<file path="src/rtl/xgmii_pktgen_if.sv">
// xgmii_pktgen_if
// Bundles the burst control inputs, the XGMII TX word and the status
// outputs of one frame generator.
//   start, stop           : burst control (one-cycle request / level)
//   frame_count           : frames per burst, 0 = run until stop
//   dst_mac, src_mac      : addresses written into every frame header
//   xgmii_txd, xgmii_txc  : 64-bit XGMII TX data and per-lane control
//   busy, done            : burst in progress / one-cycle end-of-burst pulse
//   frames_sent           : frames completed in the current or last burst
// master = the generator itself, slave = whoever controls it and consumes
// the XGMII stream.
interface xgmii_pktgen_if;
    logic        start;
    logic        stop;
    logic [15:0] frame_count;
    logic [47:0] dst_mac;
    logic [47:0] src_mac;
    logic [63:0] xgmii_txd;
    logic [7:0]  xgmii_txc;
    logic        busy;
    logic        done;
    logic [31:0] frames_sent;

    modport master (
        input  start, stop, frame_count, dst_mac, src_mac,
        output xgmii_txd, xgmii_txc, busy, done, frames_sent
    );

    modport slave (
        output start, stop, frame_count, dst_mac, src_mac,
        input  xgmii_txd, xgmii_txc, busy, done, frames_sent
    );
endinterface

</file>
<file path="src/rtl/xgmii_pktgen.sv">
// xgmii_pktgen
// XGMII 64-bit Ethernet test-frame generator. Emits bursts of frames, each
// laid out as PRE word, FRAME_LEN/8 DATA words, TERM word, IFG_WORDS idles.
// Frames carry DA, SA, ETHERTYPE, a 32-bit sequence number, an incrementing
// byte payload and a CRC-32 FCS.
// Ports:
//   clk156  : XGMII clock, only clock
//   sys_rst : synchronous active-high reset
//   bus     : control, XGMII TX word and status (see xgmii_pktgen_if)
// All outputs are registered: every value is computed for the state being
// entered (state_next) and loaded on the edge.
module xgmii_pktgen #(
    parameter int          FRAME_LEN = 64,
    parameter int          IFG_WORDS = 1,
    parameter logic [15:0] ETHERTYPE = 16'h88B5
) (
    input  logic           clk156,
    input  logic           sys_rst,
    xgmii_pktgen_if.master bus
);
    typedef enum logic [2:0] {ST_IDLE, ST_PRE, ST_DATA, ST_TERM, ST_GAP} state_t;

    localparam logic [63:0] IDLE_TXD = 64'h0707070707070707;
    localparam logic [63:0] PRE_TXD  = 64'hD5555555555555FB;
    localparam logic [63:0] TERM_TXD = 64'h07070707070707FD;
    localparam logic [7:0]  LAST_IDX = 8'(FRAME_LEN / 8 - 1);
    localparam logic [7:0]  LAST_GAP = 8'(IFG_WORDS - 1);

    state_t      state_reg, state_next;
    logic [7:0]  word_idx_reg, word_idx_next;
    logic [7:0]  gap_cnt_reg, gap_cnt_next;
    logic [31:0] crc_reg, crc_next;
    logic [31:0] seq_reg, seq_next;
    logic [31:0] frames_sent_reg, frames_sent_next;
    logic [15:0] frame_count_reg, frame_count_next;
    logic [47:0] dst_mac_reg, dst_mac_next;
    logic [47:0] src_mac_reg, src_mac_next;
    logic        stop_seen_reg, stop_seen_next;
    logic [63:0] txd_reg, txd_next;
    logic [7:0]  txc_reg, txc_next;
    logic        busy_reg, busy_next;
    logic        done_reg, done_next;
    logic        burst_end;

    logic [7:0]  hdr_byte [18];
    logic [63:0] data_word;
    logic [31:0] crc_word;
    logic [31:0] fcs;

    // Reflected CRC-32 (poly 0x04C11DB7 -> 0xEDB88320), one byte LSB first.
    function automatic logic [31:0] crc_byte(input logic [31:0] c, input logic [7:0] d);
        logic [31:0] r;
        r = c ^ {24'h0, d};
        for (int k = 0; k < 8; k++)
            r = r[0] ? ((r >> 1) ^ 32'hEDB88320) : (r >> 1);
        return r;
    endfunction

    function automatic logic [31:0] crc_step64(input logic [31:0] c, input logic [63:0] d);
        logic [31:0] r;
        r = c;
        for (int k = 0; k < 8; k++)
            r = crc_byte(r, d[8*k +: 8]);
        return r;
    endfunction

    // Final word: only lanes 0..3 are CRC-covered, lanes 4..7 carry the FCS.
    function automatic logic [31:0] crc_step32(input logic [31:0] c, input logic [31:0] d);
        logic [31:0] r;
        r = c;
        for (int k = 0; k < 4; k++)
            r = crc_byte(r, d[8*k +: 8]);
        return r;
    endfunction

    // Header bytes 0..17 in wire order.
    always_comb begin
        for (int i = 0; i < 6; i++) begin
            hdr_byte[i]     = dst_mac_reg[8*(5-i) +: 8];
            hdr_byte[6 + i] = src_mac_reg[8*(5-i) +: 8];
        end
        hdr_byte[12] = ETHERTYPE[15:8];
        hdr_byte[13] = ETHERTYPE[7:0];
        for (int i = 0; i < 4; i++)
            hdr_byte[14 + i] = seq_reg[8*(3-i) +: 8];
    end

    // Byte offset of each lane in the word about to be emitted; the payload
    // byte is simply the low 8 bits of its own offset.
    genvar gi;
    generate
        for (gi = 0; gi < 8; gi++) begin : g_lane
            logic [10:0] b;
            assign b = {word_idx_next, 3'(gi)};
            assign data_word[8*gi +: 8] = (b < 11'd18) ? hdr_byte[b[4:0]] : b[7:0];
        end
    endgenerate

    assign crc_word  = crc_step64(crc_reg, data_word);
    assign fcs       = ~crc_step32(crc_reg, data_word[31:0]);
    assign burst_end = stop_seen_reg || bus.stop ||
                       ((frame_count_reg != 16'h0) &&
                        (frames_sent_reg == {16'h0, frame_count_reg}));

    // Next-state and counter logic.
    always_comb begin
        state_next       = state_reg;
        word_idx_next    = word_idx_reg;
        gap_cnt_next     = gap_cnt_reg;
        seq_next         = seq_reg;
        frames_sent_next = frames_sent_reg;
        frame_count_next = frame_count_reg;
        dst_mac_next     = dst_mac_reg;
        src_mac_next     = src_mac_reg;
        done_next        = 1'b0;

        case (state_reg)
            ST_IDLE: begin
                if (bus.start) begin
                    state_next       = ST_PRE;
                    dst_mac_next     = bus.dst_mac;
                    src_mac_next     = bus.src_mac;
                    frame_count_next = bus.frame_count;
                    seq_next         = 32'h0;
                    frames_sent_next = 32'h0;
                end
            end
            ST_PRE: begin
                state_next    = ST_DATA;
                word_idx_next = 8'h0;
            end
            ST_DATA: begin
                if (word_idx_reg == LAST_IDX) begin
                    state_next       = ST_TERM;
                    frames_sent_next = frames_sent_reg + 32'h1;
                    seq_next         = seq_reg + 32'h1;
                end else begin
                    word_idx_next = word_idx_reg + 8'h1;
                end
            end
            ST_TERM: begin
                state_next   = ST_GAP;
                gap_cnt_next = 8'h0;
            end
            ST_GAP: begin
                if (gap_cnt_reg == LAST_GAP) begin
                    if (burst_end) begin
                        state_next = ST_IDLE;
                        done_next  = 1'b1;
                    end else begin
                        state_next = ST_PRE;
                    end
                end else begin
                    gap_cnt_next = gap_cnt_reg + 8'h1;
                end
            end
            default: state_next = ST_IDLE;
        endcase
    end

    // Output word, CRC accumulation and status for the state being entered.
    always_comb begin
        txd_next       = IDLE_TXD;
        txc_next       = 8'hFF;
        crc_next       = crc_reg;
        busy_next      = (state_next != ST_IDLE);
        // A stop seen at any point since the last PRE ends the burst later.
        stop_seen_next = (state_next == ST_PRE) ? 1'b0 : (stop_seen_reg | bus.stop);

        case (state_next)
            ST_PRE: begin
                txd_next = PRE_TXD;
                txc_next = 8'h01;
                crc_next = 32'hFFFFFFFF;
            end
            ST_DATA: begin
                txc_next = 8'h00;
                if (word_idx_next == LAST_IDX) begin
                    txd_next = {fcs, data_word[31:0]};
                end else begin
                    txd_next = data_word;
                    crc_next = crc_word;
                end
            end
            ST_TERM: txd_next = TERM_TXD;
            default: ;
        endcase
    end

    always_ff @(posedge clk156) begin
        if (sys_rst) begin
            state_reg       <= ST_IDLE;
            word_idx_reg    <= 8'h0;
            gap_cnt_reg     <= 8'h0;
            crc_reg         <= 32'hFFFFFFFF;
            seq_reg         <= 32'h0;
            frames_sent_reg <= 32'h0;
            frame_count_reg <= 16'h0;
            dst_mac_reg     <= 48'h0;
            src_mac_reg     <= 48'h0;
            stop_seen_reg   <= 1'b0;
            txd_reg         <= IDLE_TXD;
            txc_reg         <= 8'hFF;
            busy_reg        <= 1'b0;
            done_reg        <= 1'b0;
        end else begin
            state_reg       <= state_next;
            word_idx_reg    <= word_idx_next;
            gap_cnt_reg     <= gap_cnt_next;
            crc_reg         <= crc_next;
            seq_reg         <= seq_next;
            frames_sent_reg <= frames_sent_next;
            frame_count_reg <= frame_count_next;
            dst_mac_reg     <= dst_mac_next;
            src_mac_reg     <= src_mac_next;
            stop_seen_reg   <= stop_seen_next;
            txd_reg         <= txd_next;
            txc_reg         <= txc_next;
            busy_reg        <= busy_next;
            done_reg        <= done_next;
        end
    end

    assign bus.xgmii_txd   = txd_reg;
    assign bus.xgmii_txc   = txc_reg;
    assign bus.busy        = busy_reg;
    assign bus.done        = done_reg;
    assign bus.frames_sent = frames_sent_reg;
endmodule

</file>
<file path="src/flat_wrapper.sv">
// flat-port wrapper written by rule: the top's interface ports become plain ports
module xgmii_pktgen_flat 
#(
    parameter int          FRAME_LEN = 64,
    parameter int          IFG_WORDS = 1,
    parameter logic [15:0] ETHERTYPE = 16'h88B5
)
  (clk156, sys_rst, bus_start, bus_stop, bus_frame_count, bus_dst_mac, bus_src_mac, bus_xgmii_txd, bus_xgmii_txc, bus_busy, bus_done, bus_frames_sent);
  xgmii_pktgen_if bus_i ();
  input  logic clk156;
  input  logic sys_rst;
  input wire logic [$bits(bus_i.start)-1:0] bus_start;
  input wire logic [$bits(bus_i.stop)-1:0] bus_stop;
  input wire logic [$bits(bus_i.frame_count)-1:0] bus_frame_count;
  input wire logic [$bits(bus_i.dst_mac)-1:0] bus_dst_mac;
  input wire logic [$bits(bus_i.src_mac)-1:0] bus_src_mac;
  output wire logic [$bits(bus_i.xgmii_txd)-1:0] bus_xgmii_txd;
  output wire logic [$bits(bus_i.xgmii_txc)-1:0] bus_xgmii_txc;
  output wire logic [$bits(bus_i.busy)-1:0] bus_busy;
  output wire logic [$bits(bus_i.done)-1:0] bus_done;
  output wire logic [$bits(bus_i.frames_sent)-1:0] bus_frames_sent;
  assign bus_i.start = bus_start;
  assign bus_i.stop = bus_stop;
  assign bus_i.frame_count = bus_frame_count;
  assign bus_i.dst_mac = bus_dst_mac;
  assign bus_i.src_mac = bus_src_mac;
  assign bus_xgmii_txd = bus_i.xgmii_txd;
  assign bus_xgmii_txc = bus_i.xgmii_txc;
  assign bus_busy = bus_i.busy;
  assign bus_done = bus_i.done;
  assign bus_frames_sent = bus_i.frames_sent;
  xgmii_pktgen #(.FRAME_LEN(FRAME_LEN), .IFG_WORDS(IFG_WORDS), .ETHERTYPE(ETHERTYPE)) u_core (.clk156(clk156), .sys_rst(sys_rst), .bus(bus_i));
endmodule
</file>
<file path="config.mk">
export PLATFORM = ihp-sg13g2
export DESIGN_NAME = xgmii_pktgen_flat
export DESIGN_NICKNAME = d
export VERILOG_FILES = /design/src/rtl/xgmii_pktgen_if.sv /design/src/rtl/xgmii_pktgen.sv /design/src/flat_wrapper.sv
export SDC_FILE = /design/constraint.sdc
export NUM_CORES = 1
export LEC_CHECK = 0
export ABC_AREA = 1
export BUFFER_PORTS_ARGS = -buffer_cell sg13g2_buf_2
export CAP_MARGIN = 20
export CORE_MARGIN = 25
export CORE_UTILIZATION = 66
export DETAILED_ROUTE_END_ITERATION = 10
export PLACE_DENSITY = 0.95
export SETUP_SLACK_MARGIN = 0.15
export SYNTH_ARGS = -nofsm -noshare
export SYNTH_HDL_FRONTEND = slang
export SYNTH_SLANG_ARGS = --single-unit
</file>
<file path="constraint.sdc">
create_clock -name clk156 -period 14.4 [get_ports clk156]
set_clock_uncertainty 0.15 [all_clocks]
set_input_delay 2.16 -clock clk156 [delete_from_list [all_inputs] [get_ports clk156]]
set_output_delay 2.16 -clock clk156 [all_outputs]
set_load 0.03 [all_outputs]
</file>
<file path="ihp-sg13g2_excerpts/config.mk">
# From ihp-sg13g2/config.mk (excerpt)
# The design's config.mk overrides what is set with ?=.
export DONT_USE_CELLS += \
sg13g2_lgcp_1 \
sg13g2_sighold \
sg13g2_slgcp_1 \
sg13g2_dfrbp_2
export IO_PLACER_V ?= Metal2
export IO_PLACER_H ?= Metal3
export CORE_MARGIN ?= 17.5
export PLACE_DENSITY ?= 0.65
export MIN_ROUTING_LAYER    ?= Metal2
export MAX_ROUTING_LAYER    ?= Metal5
</file>
<file path="ihp-sg13g2_excerpts/tech.lef">
# From ihp-sg13g2/lef/sg13g2_tech.lef (excerpt)
LAYER Metal2
  TYPE ROUTING ;
  DIRECTION VERTICAL ;
  PITCH 0.48 ;
  WIDTH 0.20 ;
END Metal2
LAYER Metal3
  TYPE ROUTING ;
  DIRECTION HORIZONTAL ;
  PITCH 0.42 ;
  WIDTH 0.20 ;
END Metal3
LAYER Metal4
  TYPE ROUTING ;
  DIRECTION VERTICAL ;
  PITCH 0.48 ;
  WIDTH 0.20 ;
END Metal4
LAYER Metal5
  TYPE ROUTING ;
  DIRECTION HORIZONTAL ;
  PITCH 0.42 ;
  WIDTH 0.20 ;
END Metal5
# From ihp-sg13g2/lef/sg13g2_stdcell.lef (excerpt)
SITE CoreSite
  CLASS CORE ;
  SIZE 0.48 BY 3.78 ;
END CoreSite
</file>
<file path="ihp-sg13g2_excerpts/setRC.tcl">
# From ihp-sg13g2/setRC.tcl (excerpt)
# kohm/um and pF/um, for estimates until the routed wires are extracted.
set_layer_rc -layer Metal2 -resistance 2.53519E-03 -capacitance 1.69121E-04
set_layer_rc -layer Metal3 -resistance 1.54329E-03 -capacitance 1.82832E-04
set_layer_rc -layer Metal4 -resistance 6.31424E-04 -capacitance 1.66454E-04
set_layer_rc -layer Metal5 -resistance 6.84051E-04 -capacitance 8.57431E-05
set_wire_rc -signal -resistance 2.07259E-03 -capacitance 1.73072E-04
set_wire_rc -clock -resistance 2.48603E-03 -capacitance 1.44812E-04
</file>
<file path="ihp-sg13g2_excerpts/cells.lib">
/* An excerpt, not the whole library; the values are those that the flow read. Cells: for some kinds
   of gate, the type with the most instances after synthesis (run 1). It also covers part of the
   worst setup path after synthesis (run 1). Some of that path's arcs have their delay table, in
   full. The other tables are samples, cut to their first index points. Other cells, attributes and
   tables are omitted. */
/* ihp-sg13g2/lib/sg13g2_stdcell_typ_1p20V_25C.lib */
library (sg13g2_stdcell_typ_1p20V_25C) {
  delay_model : table_lookup;
  capacitive_load_unit (1,pf);
  leakage_power_unit : "1pW";
  time_unit : "1ns";
  voltage_unit : "1V";
  nom_temperature : 25;
  nom_voltage : 1.2;
  operating_conditions (sg13g2_stdcell_typ_1p20V_25C) {
    process : 1;
    temperature : 25;
    voltage : 1.2;
  }
  power_lut_template (POWER_7x7ds1) {
    variable_1 : input_transition_time;
    variable_2 : total_output_net_capacitance;
  }
  lu_table_template (TIMING_DELAY_7x7ds1) {
    variable_1 : input_net_transition;
    variable_2 : total_output_net_capacitance;
  }
  cell (sg13g2_a21oi_1) {
    area : 9.072;
    pin (Y) {
      direction : "output";
      function : "!((A1*A2)+B1)";
      timing () {
        related_pin : "A1";
        timing_sense : negative_unate;
        timing_type : combinational;
        cell_fall (TIMING_DELAY_7x7ds1) {
          index_1 ("0.0186, 0.0966, 0.174, 0.3294, 0.6408, 1.263, 2.5074");
          index_2 ("0.001, 0.0234, 0.039, 0.0648, 0.108, 0.18, 0.3");
          values ( \
            "0.0394872, 0.134277, 0.198303, 0.303911, 0.480465, 0.77393, 1.26324", \
            "0.0686326, 0.176287, 0.240891, 0.346468, 0.522885, 0.816986, 1.30587", \
            "0.0868663, 0.213236, 0.281434, 0.38842, 0.564757, 0.85844, 1.34795", \
            "0.112125, 0.271752, 0.351187, 0.467424, 0.647851, 0.941855, 1.43065", \
            "0.147382, 0.359059, 0.459309, 0.598676, 0.801644, 1.10879, 1.59943", \
            "0.194549, 0.483526, 0.615471, 0.796653, 1.04631, 1.40214, 1.92879", \
            "0.256659, 0.649864, 0.832757, 1.07519, 1.40579, 1.85542, 2.48437" \
          );
        }
      }
    }
    pin (A1) {
      direction : "input";
      capacitance : 0.00301392;
    }
    pin (A2) {
      direction : "input";
      capacitance : 0.00304949;
    }
    pin (B1) {
      direction : "input";
      capacitance : 0.00287829;
    }
  }
  cell (sg13g2_buf_8) {
    area : 23.5872;
    pin (X) {
      direction : "output";
      function : "A";
      timing () {
        related_pin : "A";
        timing_sense : positive_unate;
        timing_type : combinational;
        cell_fall (TIMING_DELAY_7x7ds1) {
          index_1 ("0.0186, 0.0966, 0.174, 0.3294, 0.6408, 1.263, 2.5074");
          index_2 ("0.001, 0.1872, 0.312, 0.5184, 0.864, 1.44, 2.4");
          values ( \
            "0.0630408, 0.128584, 0.164302, 0.222447, 0.319423, 0.480942, 0.749679", \
            "0.100198, 0.166951, 0.202729, 0.260967, 0.357986, 0.519298, 0.787991", \
            "0.124937, 0.193854, 0.229647, 0.287936, 0.384826, 0.546217, 0.814808", \
            "0.160674, 0.234479, 0.270332, 0.328381, 0.425315, 0.58644, 0.855168", \
            "0.209615, 0.292884, 0.329405, 0.386781, 0.483137, 0.643491, 0.912004", \
            "0.270826, 0.368124, 0.405768, 0.465241, 0.5607, 0.720198, 0.98756", \
            "0.347584, 0.465706, 0.509064, 0.569767, 0.666411, 0.82741, 1.09411" \
          );
        }
      }
    }
    pin (A) {
      direction : "input";
      capacitance : 0.00856578;
    }
  }
  cell (sg13g2_inv_1) {
    area : 5.4432;
    cell_leakage_power : 63.0032;
    pin (Y) {
      direction : "output";
      function : "!(A)";
    }
    pin (A) {
      direction : "input";
      capacitance : 0.00286745;
    }
  }
  cell (sg13g2_nand2_1) {
    area : 7.2576;
    cell_leakage_power : 81.2456;
    pin (Y) {
      direction : "output";
      function : "!(A*B)";
      internal_power () {
        related_pin : "B";
        rise_power (POWER_7x7ds1) {
          index_1 ("0.0186, 0.0966");
          index_2 ("0.001, 0.0234");
          values ( \
            "0.00191815, 0.00206323", \
            "0.00176814, 0.00192937" \
          );
        }
      }
    }
    pin (A) {
      direction : "input";
      capacitance : 0.00288593;
    }
    pin (B) {
      direction : "input";
      capacitance : 0.00297812;
    }
  }
  cell (sg13g2_xnor2_1) {
    area : 14.5152;
    cell_leakage_power : 194.767;
    pin (Y) {
      direction : "output";
      function : "!(A^B)";
      internal_power () {
        related_pin : "B";
        rise_power (POWER_7x7ds1) {
          index_1 ("0.0186, 0.0966, 0.174");
          index_2 ("0.001, 0.0234, 0.039");
          values ( \
            "0.00795466, 0.0079216, 0.00774113", \
            "0.00761747, 0.00777512, 0.00773681", \
            "0.00762305, 0.00778906, 0.00773407" \
          );
        }
      }
    }
    pin (A) {
      direction : "input";
      capacitance : 0.00562179;
    }
    pin (B) {
      direction : "input";
      capacitance : 0.00508831;
    }
  }
}
</file>
## Word-level counts from Yosys, hierarchy flattened

Cells that the tools add are included.

| word-level totals | value |
|---|---|
| word-level logic and storage cells | 264 |
| input port bits | 116 |
| bits in registers | 302 |
| output and inout bits | 106 |

| operators by class | value |
|---|---|
| multiplexer cells | 116 |
| add/subtract/negate cells | 4 |
| $lt $le $gt $ge | 16 |
| bitwise logic cells | 84 |
| reduce and logical (&&, ||, !) cells | 16 |
| equality and inequality tests | 14 |

Operators by type and width:

| kind | number |
|---|---|
| 32-bit two-way mux | 68 |
| 13-bit NOT with 14-bit output | 64 |
| 8-bit binary-select mux with 5-bit select | 8 |
| 32-bit by 8-bit bitwise XOR with 32-bit output | 8 |
| 8-bit two-way mux | 26 |
| 32-bit case mux with 2 select lines | 3 |
| 64-bit case mux with 3 select lines | 1 |
| 11-bit by 5-bit less-than comparator with 1-bit output, second input constant | 8 |
| 32-bit by 1-bit adder with 32-bit output, second input constant | 2 |
| 64-bit two-way mux | 1 |
| 6-bit greater-or-equal comparator, second input constant | 8 |
| 5-bit NOT with 6-bit output | 8 |
| 8-bit case mux with 2 select lines | 3 |
| 32-bit by 16-bit equality test with 1-bit output | 1 |
| 32-bit NOT | 1 |
| 8-bit by 1-bit adder with 8-bit output, second input constant | 2 |
| 8-bit by 3-bit equality test with 1-bit output, second input constant | 2 |
| 16-bit nonzero test | 1 |
| 3-bit case mux with 5 select lines | 1 |
| 3-bit by 2-bit equality test with 1-bit output, second input constant | 4 |
| 3-bit two-way mux | 3 |
| 8-bit zero test | 1 |
| 3-bit by 1-bit equality test with 1-bit output, second input constant | 2 |
| 2-bit != test, second input constant | 3 |
| other kinds (14) | 21 |

## Depth between registers and ports, before layout

Gate-level depths: netlist (run 1).

| depth | value |
|---|---|
| word-level depth | 146 |
| gate-level depth with buffers | 70 |
| depth with buffers taken out | 61 |

## Worst setup path before layout (run 1)

OpenSTA, ideal clock, no wires.

| timing | value |
|---|---|
| path kind | reg-to-reg |
| start | register u_core.state_reg[0] |
| end | register u_core.crc_reg[22] |
| stages on the path, launching flop included | 56 |
| setup slack | 9.341 ns |
| path buffers | 10 |
| period minus slack after synthesis | 5.059 ns |
| data arrival time | 4.791 ns |
| library setup time | 0.118 ns |
| data required time | 14.132 ns |
| cells stage by stage | dfrbpq_1 nor2_2 inv_1 nand3_1 buf_4 inv_4 nand2_2 nand2_2 buf_8 nand2_2 buf_8 nor2_2 buf_8 nand2_1 o21ai_1 nand3_1 xnor2_1 nand2_1 [... 20 more ...] nand2_2 nand2_2 nand2_2 xnor2_1 buf_2 nand2_1 nand3_1 nand2_2 nand2_1 nand2_2 buf_8 xnor2_1 xnor2_1 xnor2_1 a21oi_1 o21ai_1 nand2_1 nand2_1 |

| on the way | value |
|---|---|
| word-level cells in the longest chain between the ends | 106 |
| elaborated cells on any way between the ends | 198 |
| classes of those cells | order compare (8); eq/ne (8); mux (103); bitwise (76); reduce/logical (3) |

RTL lines:

| element | RTL line | source |
|---|---|---|
| from (decl) | xgmii_pktgen.sv:29 | `state_t state_reg, state_next;` |
| from (signal assigned) | xgmii_pktgen.sv:207 | `state_reg <= state_next;` |
| 3-bit by 2-bit equality test with 1-bit output / 3-bit by 1-bit equality test with 1-bit output (equally long branches) | xgmii_pktgen.sv:117 | `case (state_reg)` |
| 8-bit case mux with 2 select lines | xgmii_pktgen.sv:117 |  |
| 5-bit NOT with 6-bit output (not written as such) | xgmii_pktgen.sv:95 | `assign data_word[8*gi +: 8] = (b < 11'd18) ? hdr_byte[b[4:0]] : b[7:0];` |
| 8-bit binary-select mux with 5-bit select | xgmii_pktgen.sv:95 |  |
| 8-bit two-way mux (not written as such) (2 in a row) | xgmii_pktgen.sv:95 |  |
| 8-bit two-way mux | xgmii_pktgen.sv:95 |  |
| 32-bit by 8-bit bitwise XOR with 32-bit output | xgmii_pktgen.sv:53 | `r = c ^ {24'h0, d};` |
| 32-bit two-way mux | xgmii_pktgen.sv:55 | `r = r[0] ? ((r >> 1) ^ 32'hEDB88320) : (r >> 1);` |
| [... 87 more ...] | - |  |
| 13-bit NOT with 14-bit output (no source line) | - |  |
| 32-bit two-way mux (2 in a row) | xgmii_pktgen.sv:55 |  |
| 13-bit NOT with 14-bit output (no source line) | - |  |
| 32-bit two-way mux | xgmii_pktgen.sv:55 |  |
| 13-bit NOT with 14-bit output (no source line) | - |  |
| 32-bit two-way mux (2 in a row) | xgmii_pktgen.sv:55 |  |
| 32-bit two-way mux | xgmii_pktgen.sv:178 | `if (word_idx_next == LAST_IDX) begin` |
| 32-bit case mux with 2 select lines | xgmii_pktgen.sv:170 | `case (state_next)` |
| to (signal assigned) | xgmii_pktgen.sv:210 | `crc_reg <= crc_next;` |
| to (decl) | xgmii_pktgen.sv:32 | `logic [31:0] crc_reg, crc_next;` |

Several ways; a longest one is shown, not always the timed one. The select of a mux whose other input is x is not followed.
A chain may end at the register's enable or synchronous reset.

## Final worst setup path (run 1)

| timing | value |
|---|---|
| start | register u_core.state_reg[1] |
| end | register u_core.crc_reg[18] |

| on the way | value |
|---|---|
| word-level cells in the longest chain between the ends | 106 |
| elaborated cells on any way between the ends | 200 |
| classes of those cells | order compare (8); eq/ne (8); mux (103); bitwise (78); reduce/logical (3) |

RTL lines:

| element | RTL line |
|---|---|
| 3-bit by 2-bit equality test with 1-bit output / 3-bit by 1-bit equality test with 1-bit output (equally long branches) | xgmii_pktgen.sv:117 |
| 8-bit case mux with 2 select lines | xgmii_pktgen.sv:117 |
| 5-bit NOT with 6-bit output (not written as such) | xgmii_pktgen.sv:95 |
| 8-bit binary-select mux with 5-bit select | xgmii_pktgen.sv:95 |
| 8-bit two-way mux (not written as such) (2 in a row) | xgmii_pktgen.sv:95 |
| 8-bit two-way mux | xgmii_pktgen.sv:95 |
| 32-bit by 8-bit bitwise XOR with 32-bit output | xgmii_pktgen.sv:53 |
| 32-bit two-way mux | xgmii_pktgen.sv:55 |
| [... 88 more ...] | - |
| 13-bit NOT with 14-bit output (no source line) / 32-bit two-way mux (equally long branches) | - |
| 32-bit two-way mux | xgmii_pktgen.sv:55 |
| 13-bit NOT with 14-bit output (no source line) | - |
| 32-bit two-way mux | xgmii_pktgen.sv:55 |
| 13-bit NOT with 14-bit output (no source line) | - |
| 32-bit two-way mux (2 in a row) | xgmii_pktgen.sv:55 |
| 32-bit two-way mux | xgmii_pktgen.sv:178 |
| 32-bit case mux with 2 select lines | xgmii_pktgen.sv:170 |

Several ways; a longest one is shown, not always the timed one. The select of a mux whose other input is x is not followed.

## The excerpt's cells in the synthesized netlist (run 1)

Cells by type:

| cell type | number | area (µm²) |
|---|---|---|
| nand2_1 | 617 | 4477.9 |
| xnor2_1 | 370 | 5370.6 |
| inv_1 | 318 | 1730.9 |
| a21oi_1 | 249 | 2258.9 |
| buf_8 | 25 | 589.7 |
| other types (28) | 1546 | 26431.7 |
| all cells | 3125 | 40859.8 |

## Slew, load and delay along the worst setup path after synthesis (run 1)

OpenSTA, ideal clock, no wires.

| launch | value |
|---|---|
| path kind | reg-to-reg |
| clock arrival at the launching flip-flop | 0.0000 ns |

Arcs:

| cell type | timing arc | edge in and out | input transition (ns) | fanout | output load (pF) | cell delay (ns) | arrival at the output (ns) |
|---|---|---|---|---|---|---|---|
| dfrbpq_1 | CLK to Q | rise to rise | 0.0000 | 3 | 0.0145 | 0.1867 | 0.1867 |
| nor2_2 | B to Y | rise to fall | 0.0691 | 2 | 0.0057 | 0.0406 | 0.2273 |
| inv_1 | A to Y | fall to rise | 0.0276 | 2 | 0.0059 | 0.0375 | 0.2648 |
| nand3_1 | A to Y | rise to fall | 0.0337 | 1 | 0.0036 | 0.0646 | 0.3294 |
| buf_4 | A to X | fall to fall | 0.0566 | 8 | 0.0312 | 0.1018 | 0.4311 |
| inv_4 | A to Y | fall to rise | 0.0394 | 4 | 0.0152 | 0.0321 | 0.4632 |
| nand2_2 | A to Y | rise to fall | 0.0268 | 1 | 0.0055 | 0.0400 | 0.5033 |
| nand2_2 | A to Y | fall to rise | 0.0361 | 1 | 0.0087 | 0.0367 | 0.5399 |
| buf_8 | A to X | rise to rise | 0.0366 | 10 | 0.0338 | 0.0774 | 0.6174 |
| nand2_2 | A to Y | rise to fall | 0.0310 | 1 | 0.0084 | 0.0479 | 0.6653 |
| buf_8 | A to X | fall to fall | 0.0395 | 9 | 0.0384 | 0.0862 | 0.7516 |
| nor2_2 | B to Y | fall to rise | 0.0305 | 4 | 0.0175 | 0.0859 | 0.8375 |
| [... 32 more ...] | - | - | - | - | - | - | - |
| nand3_1 | A to Y | fall to rise | 0.0520 | 2 | 0.0086 | 0.0602 | 3.8155 |
| nand2_2 | A to Y | rise to fall | 0.0621 | 5 | 0.0243 | 0.0965 | 3.9120 |
| nand2_1 | A to Y | fall to rise | 0.0880 | 1 | 0.0057 | 0.0588 | 3.9709 |
| nand2_2 | A to Y | rise to fall | 0.0478 | 1 | 0.0084 | 0.0532 | 4.0240 |
| buf_8 | A to X | fall to fall | 0.0424 | 6 | 0.0250 | 0.0829 | 4.1069 |
| xnor2_1 | B to Y | fall to rise | 0.0257 | 4 | 0.0217 | 0.1733 | 4.2802 |
| xnor2_1 | B to Y | rise to rise | 0.2064 | 2 | 0.0109 | 0.1712 | 4.4514 |
| xnor2_1 | B to Y | rise to rise | 0.1453 | 2 | 0.0065 | 0.1307 | 4.5821 |
| a21oi_1 | A1 to Y | rise to fall | 0.1023 | 1 | 0.0031 | 0.0803 | 4.6624 |
| o21ai_1 | B1 to Y | fall to rise | 0.0533 | 1 | 0.0029 | 0.0442 | 4.7066 |
| nand2_1 | A to Y | rise to fall | 0.0719 | 1 | 0.0028 | 0.0545 | 4.7611 |
| nand2_1 | A to Y | fall to rise | 0.0389 | 1 | 0.0014 | 0.0295 | 4.7906 |

| at the end point | value |
|---|---|
| data arrival time | 4.7906 ns |
| data required time | 14.1320 ns |
| setup slack | 9.3414 ns |

==> key figures, run 1 <==
Die
  – Num rows: between 60 and 70
  – Die Area: just under 0.09 mm2
  – Core area: 0.0610 mm2
  – Tapcell Cnt: 0
  – Die span in y: approximately 300 um
  – Die span in x: about 300 um
  – I/O pin total: ~220
  – Initial Utilization: about two thirds

CTS
  – CTS Sinks: between 200 and 300
  – Hold buffer count at CTS: 0
  – Clk Latency, worst-skew pair: ~0.32 ns
  – Post-CTS sizing: 0
  – CTS Buffer Depth: 3
  – Clk slew on worst S/H paths: 0.03 ns
  – TritonCTS Buffers: 46
  – Post-CTS setup buffer count: 0
  – CTS tree: built
  – H-tree Lvls: 3
  – Root Buffer: buf_8

Critical path
  – Most frequent CP cell: nand2_1
  – Slowest stage cell on the critical path: nor3_1
  – Critical path startpoint category: flip-flop
  – Crit path max fanout: 8
  – Worst reg-to-reg path cell count: 46
  – Req. time, crit path: between 10 and 15 ns
  – Reg-to-reg startpoint: u_core.state_reg[1]
  – Crit Path Class: reg2reg
  – Worst EP arrival: 7.98 ns
  – CP Capture Type: flip-flop
  – Largest stage delay on the critical path: roughly 0.48 ns
  – R2R Path End: u_core.crc_reg[18]
  – R2R Setup Slk: 6.47 ns

STA
  – Final number of setup-violating endpoints: 0
  – Slew HR: around 62%
  – Final setup TNS: 0 ns
  – Max frequency: 126 MHz
  – Tmin final: between 7 and 8 ns
  – Fin. Hold Viols: 0
  – Final Max Slew Viols: 0
  – Post-route setup slack: 6.47 ns
  – Max-fanout violation count: 0
  – RSZ-0062 raised after global routing: no
  – Slew of the pin with the lowest slew margin: around 0.95 ns
  – Fin crit share: a little under three fifths

Worst hold path
  – Worst hold path depth: 1
  – Hold Path Origin: u_core.gap_cnt_reg[7]
  – WHS Endpoint: u_core.gap_cnt_reg[7]
  – Hold crit path type: reg2reg

Global route
  – GRT Overall Usage: 14.4%
  – Antenna violations before repair: 0
  – First-pass GRT wire length: about 150 mm
  – Largest net degree at the start of global routing: 9
  – Grt ovf: 0
  – Vias in the first global route: roughly 21000

Status
  – Status: completed

Synthesis
  – Sequential cell area fraction in the yosys report: a little over a third
  – Flops & latches, synth: around 300
  – Post-synth cell types: 33
  – Dominant cells by area after synthesis: dfrbpq_1 35%, xnor2_1 13%, nand2_1 11%
  – YS warnings: 1
  – Mean Syn Cell Area: around 13 um2
  – Synth Instances: 3125
  – Synth area leader: dfrbpq_1
  – Cell Area, Synth: 0.0409 mm2
  – Yosys top cell area share: 35.5%

Place
  – RePlAce Congestion: between 0.6 and 0.7
  – Port bufs: 221
  – HPWL Detailed: 81.2 mm
  – Dpl cell area: about 0.044 mm2
  – Dpl ws: ~7 ns

Route
  – Post-DRT Antenna Nets: 0
  – DRC viols: 0
  – DRT Pass-1 Iters: 5
  – Via Count: about 23000
  – Vias per cell: between 6 and 7
  – Drt total wl: between 100 and 150 mm
  – Avg WL per Cell: about 28 um
  – Starting DRT DRC Count: 2173

Cells and area
  – Final Cell Area: 0.0461 mm2
  – Max FFs per register: 64
  – Core Util, Final: 75.6%
  – Area grow syn2layout: 12.8%
  – Leading cell type in the layout, fill and taps excluded: nand2_1
  – Layout cell share with drive strength beyond 1: between 10 and 15%
  – Fillers: 2544
  – Most frequent cells in the layout: 617 x nand2_1, 370 x xnor2_1, 318 x inv_1
  – Nets@finish: between 3000 and 4000
  – Ant. Diodes: 0

Run
  – Number of max-cap violations: 0
## cell families after synthesis
group	Yosys count	share of synthesized area, %
other	1	0.0178
flip-flops	296	35.5
AO/OA/AOI/OAI	514	11.8
AND/OR/NAND/NOR	1367	27.9
buffers and inverters	509	9.21
XOR/XNOR	438	15.6
## through the flow
step / cells / hold slack (ns)
floorplan: 3420 / 0.101
global placement: 3598 / 0.115
detailed placement: 3598 / 0.115
CTS: 3647 / 0.122
global route: 3647 / 0.140
finish: 3647 / 0.124
## synthesized netlist by cell type, drive strengths merged
library cell,n
nand2,779
xnor2,370
inv,330
dfrbpq,296
nand3,277
a21oi,250
o21ai,224
buf,179
nor2,167
xor2,68
nor3,45
nand2b,39
nor2b,24
a221oi,19
nand4,15
a22oi,12
nor4,10
a21o,9
and2,4
nand3b,4
and3,3
tiehi,1
## final cells by class
type | instances | area, um2 | share of cell area, %
multi-input combinational | 2319 | 22600 | 49.0
sequential | 296 | 14500 | 31.5
timing repair buffer | 357 | 2990 | 6.49
tie | 296 | 2150 | 4.66
clock buffer | 49 | 2030 | 4.40
inverter | 330 | 1830 | 3.97
## critical path: cells and delay by family (launching register included)
kind                      cells  cell delay [ns]
AOI/OAI and AO/OA             1             0.10
DFF                           1             0.22
and+or+nand+nor              32             4.82
buffers and inverters         6             0.84
xor gates and xnor gates      7             1.67
## layer usage
layer	up-vias	wire length [um]	track usage (%)
Metal1	10900	-	-
Metal2	10000	45300	34.6
Metal3	1487	43600	22.6
Metal4	75	10900	1.64
Metal5	-	752	0.0769
## how the worst max path moves through the flow
stage,from,endpoint,slack (ns),depth (start not counted)
after floorplan,u_core.state_reg[0],u_core.crc_reg[22],9.34,55
after global placement,u_core.state_reg[0],u_core.crc_reg[20],7.49,45
after detailed placement,u_core.state_reg[0],u_core.crc_reg[18],7.01,46
after CTS,u_core.state_reg[1],u_core.crc_reg[22],6.83,43
after global routing,u_core.state_reg[1],u_core.crc_reg[17],5.99,45
final,u_core.state_reg[1],u_core.crc_reg[18],6.47,46
Power of run 1 is left out: the tool's default activity adds up to more than one toggle a clock period on the data nets, which glitch-free logic cannot reach.
==> inputs of run 2 (changes only) <==
Settings changed: ABC_AREA 1 to 0, CORE_UTILIZATION 66 to 55, PLACE_DENSITY 0.95 to 0.9.
Clock period 14.4 ns to 7.2 ns, I/O delays scaled along.
==> key figures, run 2 <==
Status
  – Status: finished, violations left (was completed)
  – Failing checks: setup timing

CTS
  – Clk Latency, worst-skew pair: 0.33 ns (was 0.32 ns)
  – Hold buffer count at CTS: 0 (unchanged)
  – CTS Sinks: 296 (unchanged)
  – CTS tree: built (unchanged)
  – TritonCTS Buffers: 46 (unchanged)
  – H-tree Lvls: 3 (unchanged)
  – Root Buffer: buf_8 (unchanged)
  – CTS Buffer Depth: 3 (unchanged)
  – Clk slew on worst S/H paths: 0.03 ns (about the same)

Critical path
  – Slowest stage cell on the critical path: xnor2_1 (was nor3_1)
  – Crit Path Class: reg2reg (unchanged)
  – Worst EP arrival: 7.32 ns (was 7.98 ns)
  – Req. time, crit path: 7.23 ns (was 14.45 ns)
  – CP delay by family, top: XOR/XNOR gates (was simple AND/OR/NAND/NOR gates)
  – CP Buf/Inv Count: 10 (was 6)
  – Critical path startpoint category: flip-flop (unchanged)
  – Largest stage delay on the critical path: 0.28 ns (was 0.48 ns)
  – CP Capture Type: flip-flop (unchanged)
  – Crit path max fanout: 8 (unchanged)
  – Most frequent CP cell: xnor2_1 (was nand2_1)

Cells and area
  – Nets@finish: 3313 (was 3762)
  – Leading cell type in the layout, fill and taps excluded: xnor2_1 (was nand2_1)
  – Ant. Diodes: 0 (unchanged)
  – Max FFs per register: 64 (unchanged)
  – Fillers: 3062 (was 2544)
  – Most frequent cells in the layout: 508 x xnor2_1, 339 x nand2_1, 296 x dfrbpq_1, 296 x tiehi, 272 x buf_1 (was 617 x nand2_1, 370 x xnor2_1, 318 x inv_1)
  – Area grow syn2layout: 16.3% (was 12.8%)
  – Layout cell share with drive strength beyond 1: 10.1% (was 12.6%)

STA
  – Max-fanout violation count: 0 (unchanged)
  – Final number of setup-violating endpoints: 6 (was 0)
  – Fin. Hold Viols: 0 (unchanged)
  – Final setup TNS: -0.244 ns (was 0 ns)
  – Slew HR: 74.3% (was 62.0%)
  – RSZ-0062 raised after global routing: yes (was no)
  – Tmin final: 7.29 ns (was 7.93 ns)
  – Slew of the pin with the lowest slew margin: 0.645 ns (was 0.952 ns)
  – Post-route setup slack: -0.0875 ns (was 6.47 ns)
  – Max frequency: 137 MHz (was 126 MHz)
  – Final Max Slew Viols: 0 (unchanged)
  – Fin crit share: 101% (was 55.1%)

Die
  – Die span in y: 315 um (was 299 um)
  – Initial Utilization: 56.1% (was 67.0%)
  – Die Area: 0.0995 mm2 (was 0.0893 mm2)
  – Num rows: 69 (was 65)
  – I/O pin total: 222 (unchanged)
  – Die span in x: 315 um (was 299 um)
  – Tapcell Cnt: 0 (unchanged)
  – Core area: 0.0691 mm2 (was 0.0610 mm2)

Route
  – Starting DRT DRC Count: 2501 (was 2173)
  – Drt total wl: 109 mm (was 101 mm)
  – Vias per cell: 6.78 (was 6.18)
  – Via Count: 21700 (was 22500)
  – DRT Pass-1 Iters: 5 (unchanged)
  – DRC viols: 0 (unchanged)
  – Post-DRT Antenna Nets: 0 (unchanged)
  – Avg WL per Cell: 34.2 um (was 27.6 um)

Place
  – RePlAce Congestion: 0.608 (was 0.623)
  – Port bufs: 221 (unchanged)
  – HPWL Detailed: 80.8 mm (was 81.2 mm)

Synthesis
  – Cell Area, Synth: 0.0388 mm2 (was 0.0409 mm2)
  – Post-synth top cells: 508 x xnor2_1, 340 x nand2_1, 296 x dfrbpq_1 (was 617 x nand2_1, 370 x xnor2_1, 318 x inv_1)
  – Synth area leader: dfrbpq_1 (unchanged)
  – Synth Instances: 2596 (was 3125)
  – Mean Syn Cell Area: 14.9 um2 (was 13.1 um2)
  – YS warnings: 1 (unchanged)
  – Yosys top cell area share: 37.4% (was 35.5%)
  – Post-synth cell types: 35 (was 33)
  – Sequential cell area fraction in the yosys report: 37.4% (was 35.5%)
  – Dominant cells by area after synthesis: dfrbpq_1 37%, xnor2_1 19%, nand2_1 6.4% (was dfrbpq_1 35%, xnor2_1 13%, nand2_1 11%)
  – Flops & latches, synth: 296 (unchanged)
  – Top-count cell post-synth: xnor2_1 (was nand2_1)
  – Post-synth top flop: dfrbpq_1 (unchanged)

Global route
  – First-pass GRT wire length: 148 mm (was 151 mm)
  – Grt ovf: 0 (unchanged)
  – Vias in the first global route: 19500 (was 21100)
  – Largest net degree at the start of global routing: 9 (unchanged)
  – Antenna violations before repair: 0 (unchanged)
  – GRT Overall Usage: 13.0% (was 14.4%)

Worst hold path
  – Hold crit path type: reg2reg (unchanged)

Run
  – Number of max-cap violations: 0 (unchanged)
==> run 2: cell count changes after synthesis, sizes merged, moves of 36 or more <==
cell   previous run  this run
and2              4        50
buf             179       276
inv             330        65
mux2              0        36
nand2           779       341
nand3           277        36
o21ai           224       119
xnor2           370       508
xor2             68       165
==> run 2: worst register-to-register path, delay by kind of cell, from the launching register on <==
family / cells / stage delay [ns]
flops: 1 / 0.18
buf+inv: 10 / 1.67
xor+xnor: 20 / 4.10
compound gates: 4 / 0.70
simple gates: 2 / 0.36
==> run 2: area by class of cell <==
type	count	area (um2)	share of cell area (%)
multi-input cells	1958	21600	47.9
flip-flops and latches	296	14500	32.2
repair buffers	534	4450	9.86
tie cells	296	2150	4.77
clock buffers	49	2030	4.50
inverters	65	356	0.789
==> run 2: stage by stage <==
stage,utilization [%],setup slack [ns],std cells,hold slack [ns],instance area (um2)
finish,65.2,-0.0875,3198,0.152,45100
global placement,60.5,0.252,3004,0.140,41800
CTS,63.7,0.0871,3069,0.154,44000
floorplan,-,1.80,2891,0.125,40900
global route,65.2,-0.268,3198,0.170,45100
detailed placement,60.5,-0.183,3004,0.147,41800
==> run 2: cells by family after synthesis <==
| logic type | synth area share, % |
|---|---|
| AND/OR/NAND/NOR | 17.2 |
| XOR/XNOR | 25.2 |
| AO/OA/AOI/OAI | 11.6 |
| buffers and inverters | 6.87 |
| flip-flops | 37.4 |
| multiplexers | 1.69 |
| other | 0.0187 |
==> run 2: timing repair <==
action,CTS,global route
cloned,0,0
pin swaps,11,44
resized for setup,1,5
setup buffers,16,129
endpoints found under the setup margin,27,32
==> run 2: path summary, 6_finish.rpt <==
kind	from	to	slack [ns]	depth (start not counted)
max reg2reg	u_core.state_reg[0]	u_core.crc_reg[23]	-0.09	36
max	u_core.state_reg[0]	u_core.crc_reg[23]	-0.09	36
min	u_core.dst_mac_reg[47]	u_core.dst_mac_reg[47]	0.15	2
min reg2reg	u_core.dst_mac_reg[47]	u_core.dst_mac_reg[47]	0.15	2
==> run 2: metal layers <==
layer | global-route usage [%] | wire (um) | vias up
Metal5 | 0.264 | 1580 | -
Metal3 | 19.1 | 43100 | 2152
Metal4 | 2.53 | 17300 | 202
Metal2 | 31.6 | 47300 | 9770
Metal1 | - | - | 9571
Power of run 2 is left out for the same reason.
==> inputs of run 3 (changes only) <==
Settings changed: RECOVER_POWER set to 25.
==> key figures, run 3 (same netlist as run 2, synthesis figures left out) <==
STA
  – Fin. Hold Viols: 0 (unchanged)
  – Final number of setup-violating endpoints: 6 (unchanged)
  – Fin crit share: 102% (was 101%)
  – Max-fanout violation count: 0 (unchanged)
  – Final Max Slew Viols: 0 (unchanged)
  – Fin Hold WS: 0.152 ns (about the same)
  – Tmin final: 7.32 ns (was 7.29 ns)
  – Slew HR: 76.8% (was 74.3%)
  – RSZ-0062 raised after global routing: yes (unchanged)
  – Max frequency: 137 MHz (about the same)
  – Slew of the pin with the lowest slew margin: 0.582 ns (was 0.645 ns)
  – Post-route setup slack: -0.117 ns (was -0.0875 ns)

CTS
  – CTS Sinks: 296 (unchanged)
  – CTS tree: built (unchanged)
  – CTS Buffer Depth: 3 (unchanged)
  – Clk Latency, worst-skew pair: 0.33 ns (about the same)
  – H-tree Lvls: 3 (unchanged)
  – TritonCTS Buffers: 46 (unchanged)
  – Root Buffer: buf_8 (unchanged)
  – Clk slew on worst S/H paths: 0.03 ns (about the same)

Cells and area
  – Multi-input gate area: 0.0216 mm2 (unchanged)
  – Fillers: 3104 (was 3062)
  – Most frequent cells in the layout: 508 x xnor2_1, 365 x buf_1, 339 x nand2_1 (was 508 x xnor2_1, 339 x nand2_1, 296 x dfrbpq_1, 296 x tiehi, 272 x buf_1)
  – Nets@finish: 3313 (unchanged)
  – Ant. Diodes: 0 (unchanged)
  – Leading cell type in the layout, fill and taps excluded: xnor2_1 (unchanged)
  – Layout cell share with drive strength beyond 1: 7.16% (was 10.1%)
  – Area occupied by registers: 0.0145 mm2 (unchanged)
  – Post-Layout Cell Count: 3198 (unchanged)
  – Final Cell Area: 0.0449 mm2 (was 0.0451 mm2)
  – Max FFs per register: 64 (unchanged)
  – Area grow syn2layout: 15.8% (was 16.3%)

Place
  – Placed insts: 3004 (unchanged)
  – RePlAce Congestion: 0.608 (unchanged)
  – Dpl ws: -0.183 ns (unchanged)
  – Port bufs: 221 (unchanged)
  – HPWL Detailed: 80.8 mm (unchanged)
  – Dpl cell area: 0.0418 mm2 (unchanged)

Die
  – Die span in x: 315 um (unchanged)
  – Die span in y: 315 um (unchanged)
  – Die Area: 0.0995 mm2 (unchanged)
  – Tapcell Cnt: 0 (unchanged)
  – Core area: 0.0691 mm2 (unchanged)
  – I/O pin total: 222 (unchanged)
  – Num rows: 69 (unchanged)
  – Initial Utilization: 56.1% (unchanged)

Critical path
  – Crit path max fanout: 8 (unchanged)
  – Slowest stage cell on the critical path: a221oi_1 (was xnor2_1)
  – Worst EP arrival: 7.35 ns (was 7.32 ns)
  – Reg-to-reg startpoint: u_core.state_reg[1] (was u_core.state_reg[0])
  – Critical Path Start: u_core.state_reg[1] (was u_core.state_reg[0])
  – Crit path to: u_core.crc_reg[23] (unchanged)
  – Crit Path Class: reg2reg (unchanged)
  – Largest stage delay on the critical path: 0.36 ns (was 0.28 ns)
  – CP Capture Type: flip-flop (unchanged)
  – R2R Setup Slk: -0.12 ns (was -0.09 ns)
  – Worst reg-to-reg path cell count: 33 (was 36)
  – Req. time, crit path: 7.23 ns (about the same)
  – Most frequent CP cell: xnor2_1 (unchanged)
  – Critical path startpoint category: flip-flop (unchanged)
  – R2R Path End: u_core.crc_reg[23] (unchanged)

Route
  – Top sig layer: Metal5 (unchanged)
  – Drt total wl: 109 mm (about the same)
  – Via Count: 21700 (about the same)
  – Wire length on Metal3: 43.0 mm (was 43.1 mm)
  – Avg WL per Cell: 34.1 um (was 34.2 um)
  – Vias per cell: 6.79 (was 6.78)
  – Starting DRT DRC Count: 2492 (was 2501)
  – DRT Pass-1 Iters: 7 (was 5)
  – Post-DRT Antenna Nets: 0 (unchanged)
  – DRC viols: 0 (unchanged)
  – Wire length on Metal2: 46.4 mm (was 47.3 mm)
  – Routed wl Metal4: 18.1 mm (was 17.3 mm)

Global route
  – Grt ovf: 0 (unchanged)
  – First-pass GRT wire length: 148 mm (unchanged)
  – GRT Overall Usage: 13.0% (unchanged)
  – Vias in the first global route: 19500 (unchanged)
  – Antenna violations before repair: 0 (unchanged)
  – Largest net degree at the start of global routing: 9 (unchanged)

Status
  – Status: finished, violations left (unchanged)
  – Failing checks: setup timing (unchanged)

Worst hold path
  – Hold crit path type: reg2reg (unchanged)
  – Hold Path Origin: u_core.dst_mac_reg[47] (unchanged)

Run
  – Number of max-cap violations: 0 (unchanged)
-- run 3: changes by cell type in the layout (fill, tap and decap cells not counted) --
cell	change
buf_1	+93
buf_2	-92
buf_8	-1
-- run 3: metal layers --
layer | track usage, % | up-vias
Metal1 | - | 9573
Metal4 | 2.53 | 194
Metal5 | 0.264 | -
Metal3 | 19.1 | 2178
Metal2 | 31.6 | 9754
-- run 3: worst min path at each step --
| stage | to | slack (ns) | cells after the start |
|---|---|---|---|
| global route | u_core.src_mac_reg[45] | 0.17 | 2 |
| floorplan | u_core.dst_mac_reg[15] | 0.13 | 2 |
| CTS | u_core.dst_mac_reg[2] | 0.15 | 2 |
| finish | u_core.dst_mac_reg[47] | 0.15 | 2 |
| detailed placement | u_core.dst_mac_reg[2] | 0.15 | 2 |
| global placement | u_core.src_mac_reg[47] | 0.14 | 2 |
-- run 3: layout make-up --
type	count	area share, %
sequential	296	32.3
timing repair buffer	534	9.49
inverter	65	0.792
multi-input combinational	1958	48.1
clock buffer	49	4.51
tie	296	4.79
-- run 3: worst max-delay path, delay by kind of cell, from the launching register on --
kind | cells | cell delay, ns
AO/OA/AOI/OAI | 8 | 1.36
XOR/XNOR | 15 | 3.47
buffers and inverters | 7 | 1.43
flip-flops | 1 | 0.24
AND/OR/NAND/NOR | 3 | 0.52
-- run 3: timing repair --
item	4_1_cts	5_1_grt
pin swaps	11	44
hold buffers	0	0
endpoints found under the setup margin	27	32
resized for setup	1	5
setup buffers	16	129
-- run 3: per-stage QoR --
step / TNS [ns] / util (%)
floorplan: 0 / -
global placement: 0 / 60.5
detailed placement: -1.21 / 60.5
CTS: 0 / 63.7
global route: -2.51 / 65.0
finish: -0.388 / 65.0
Power of run 3 is left out for the same reason.
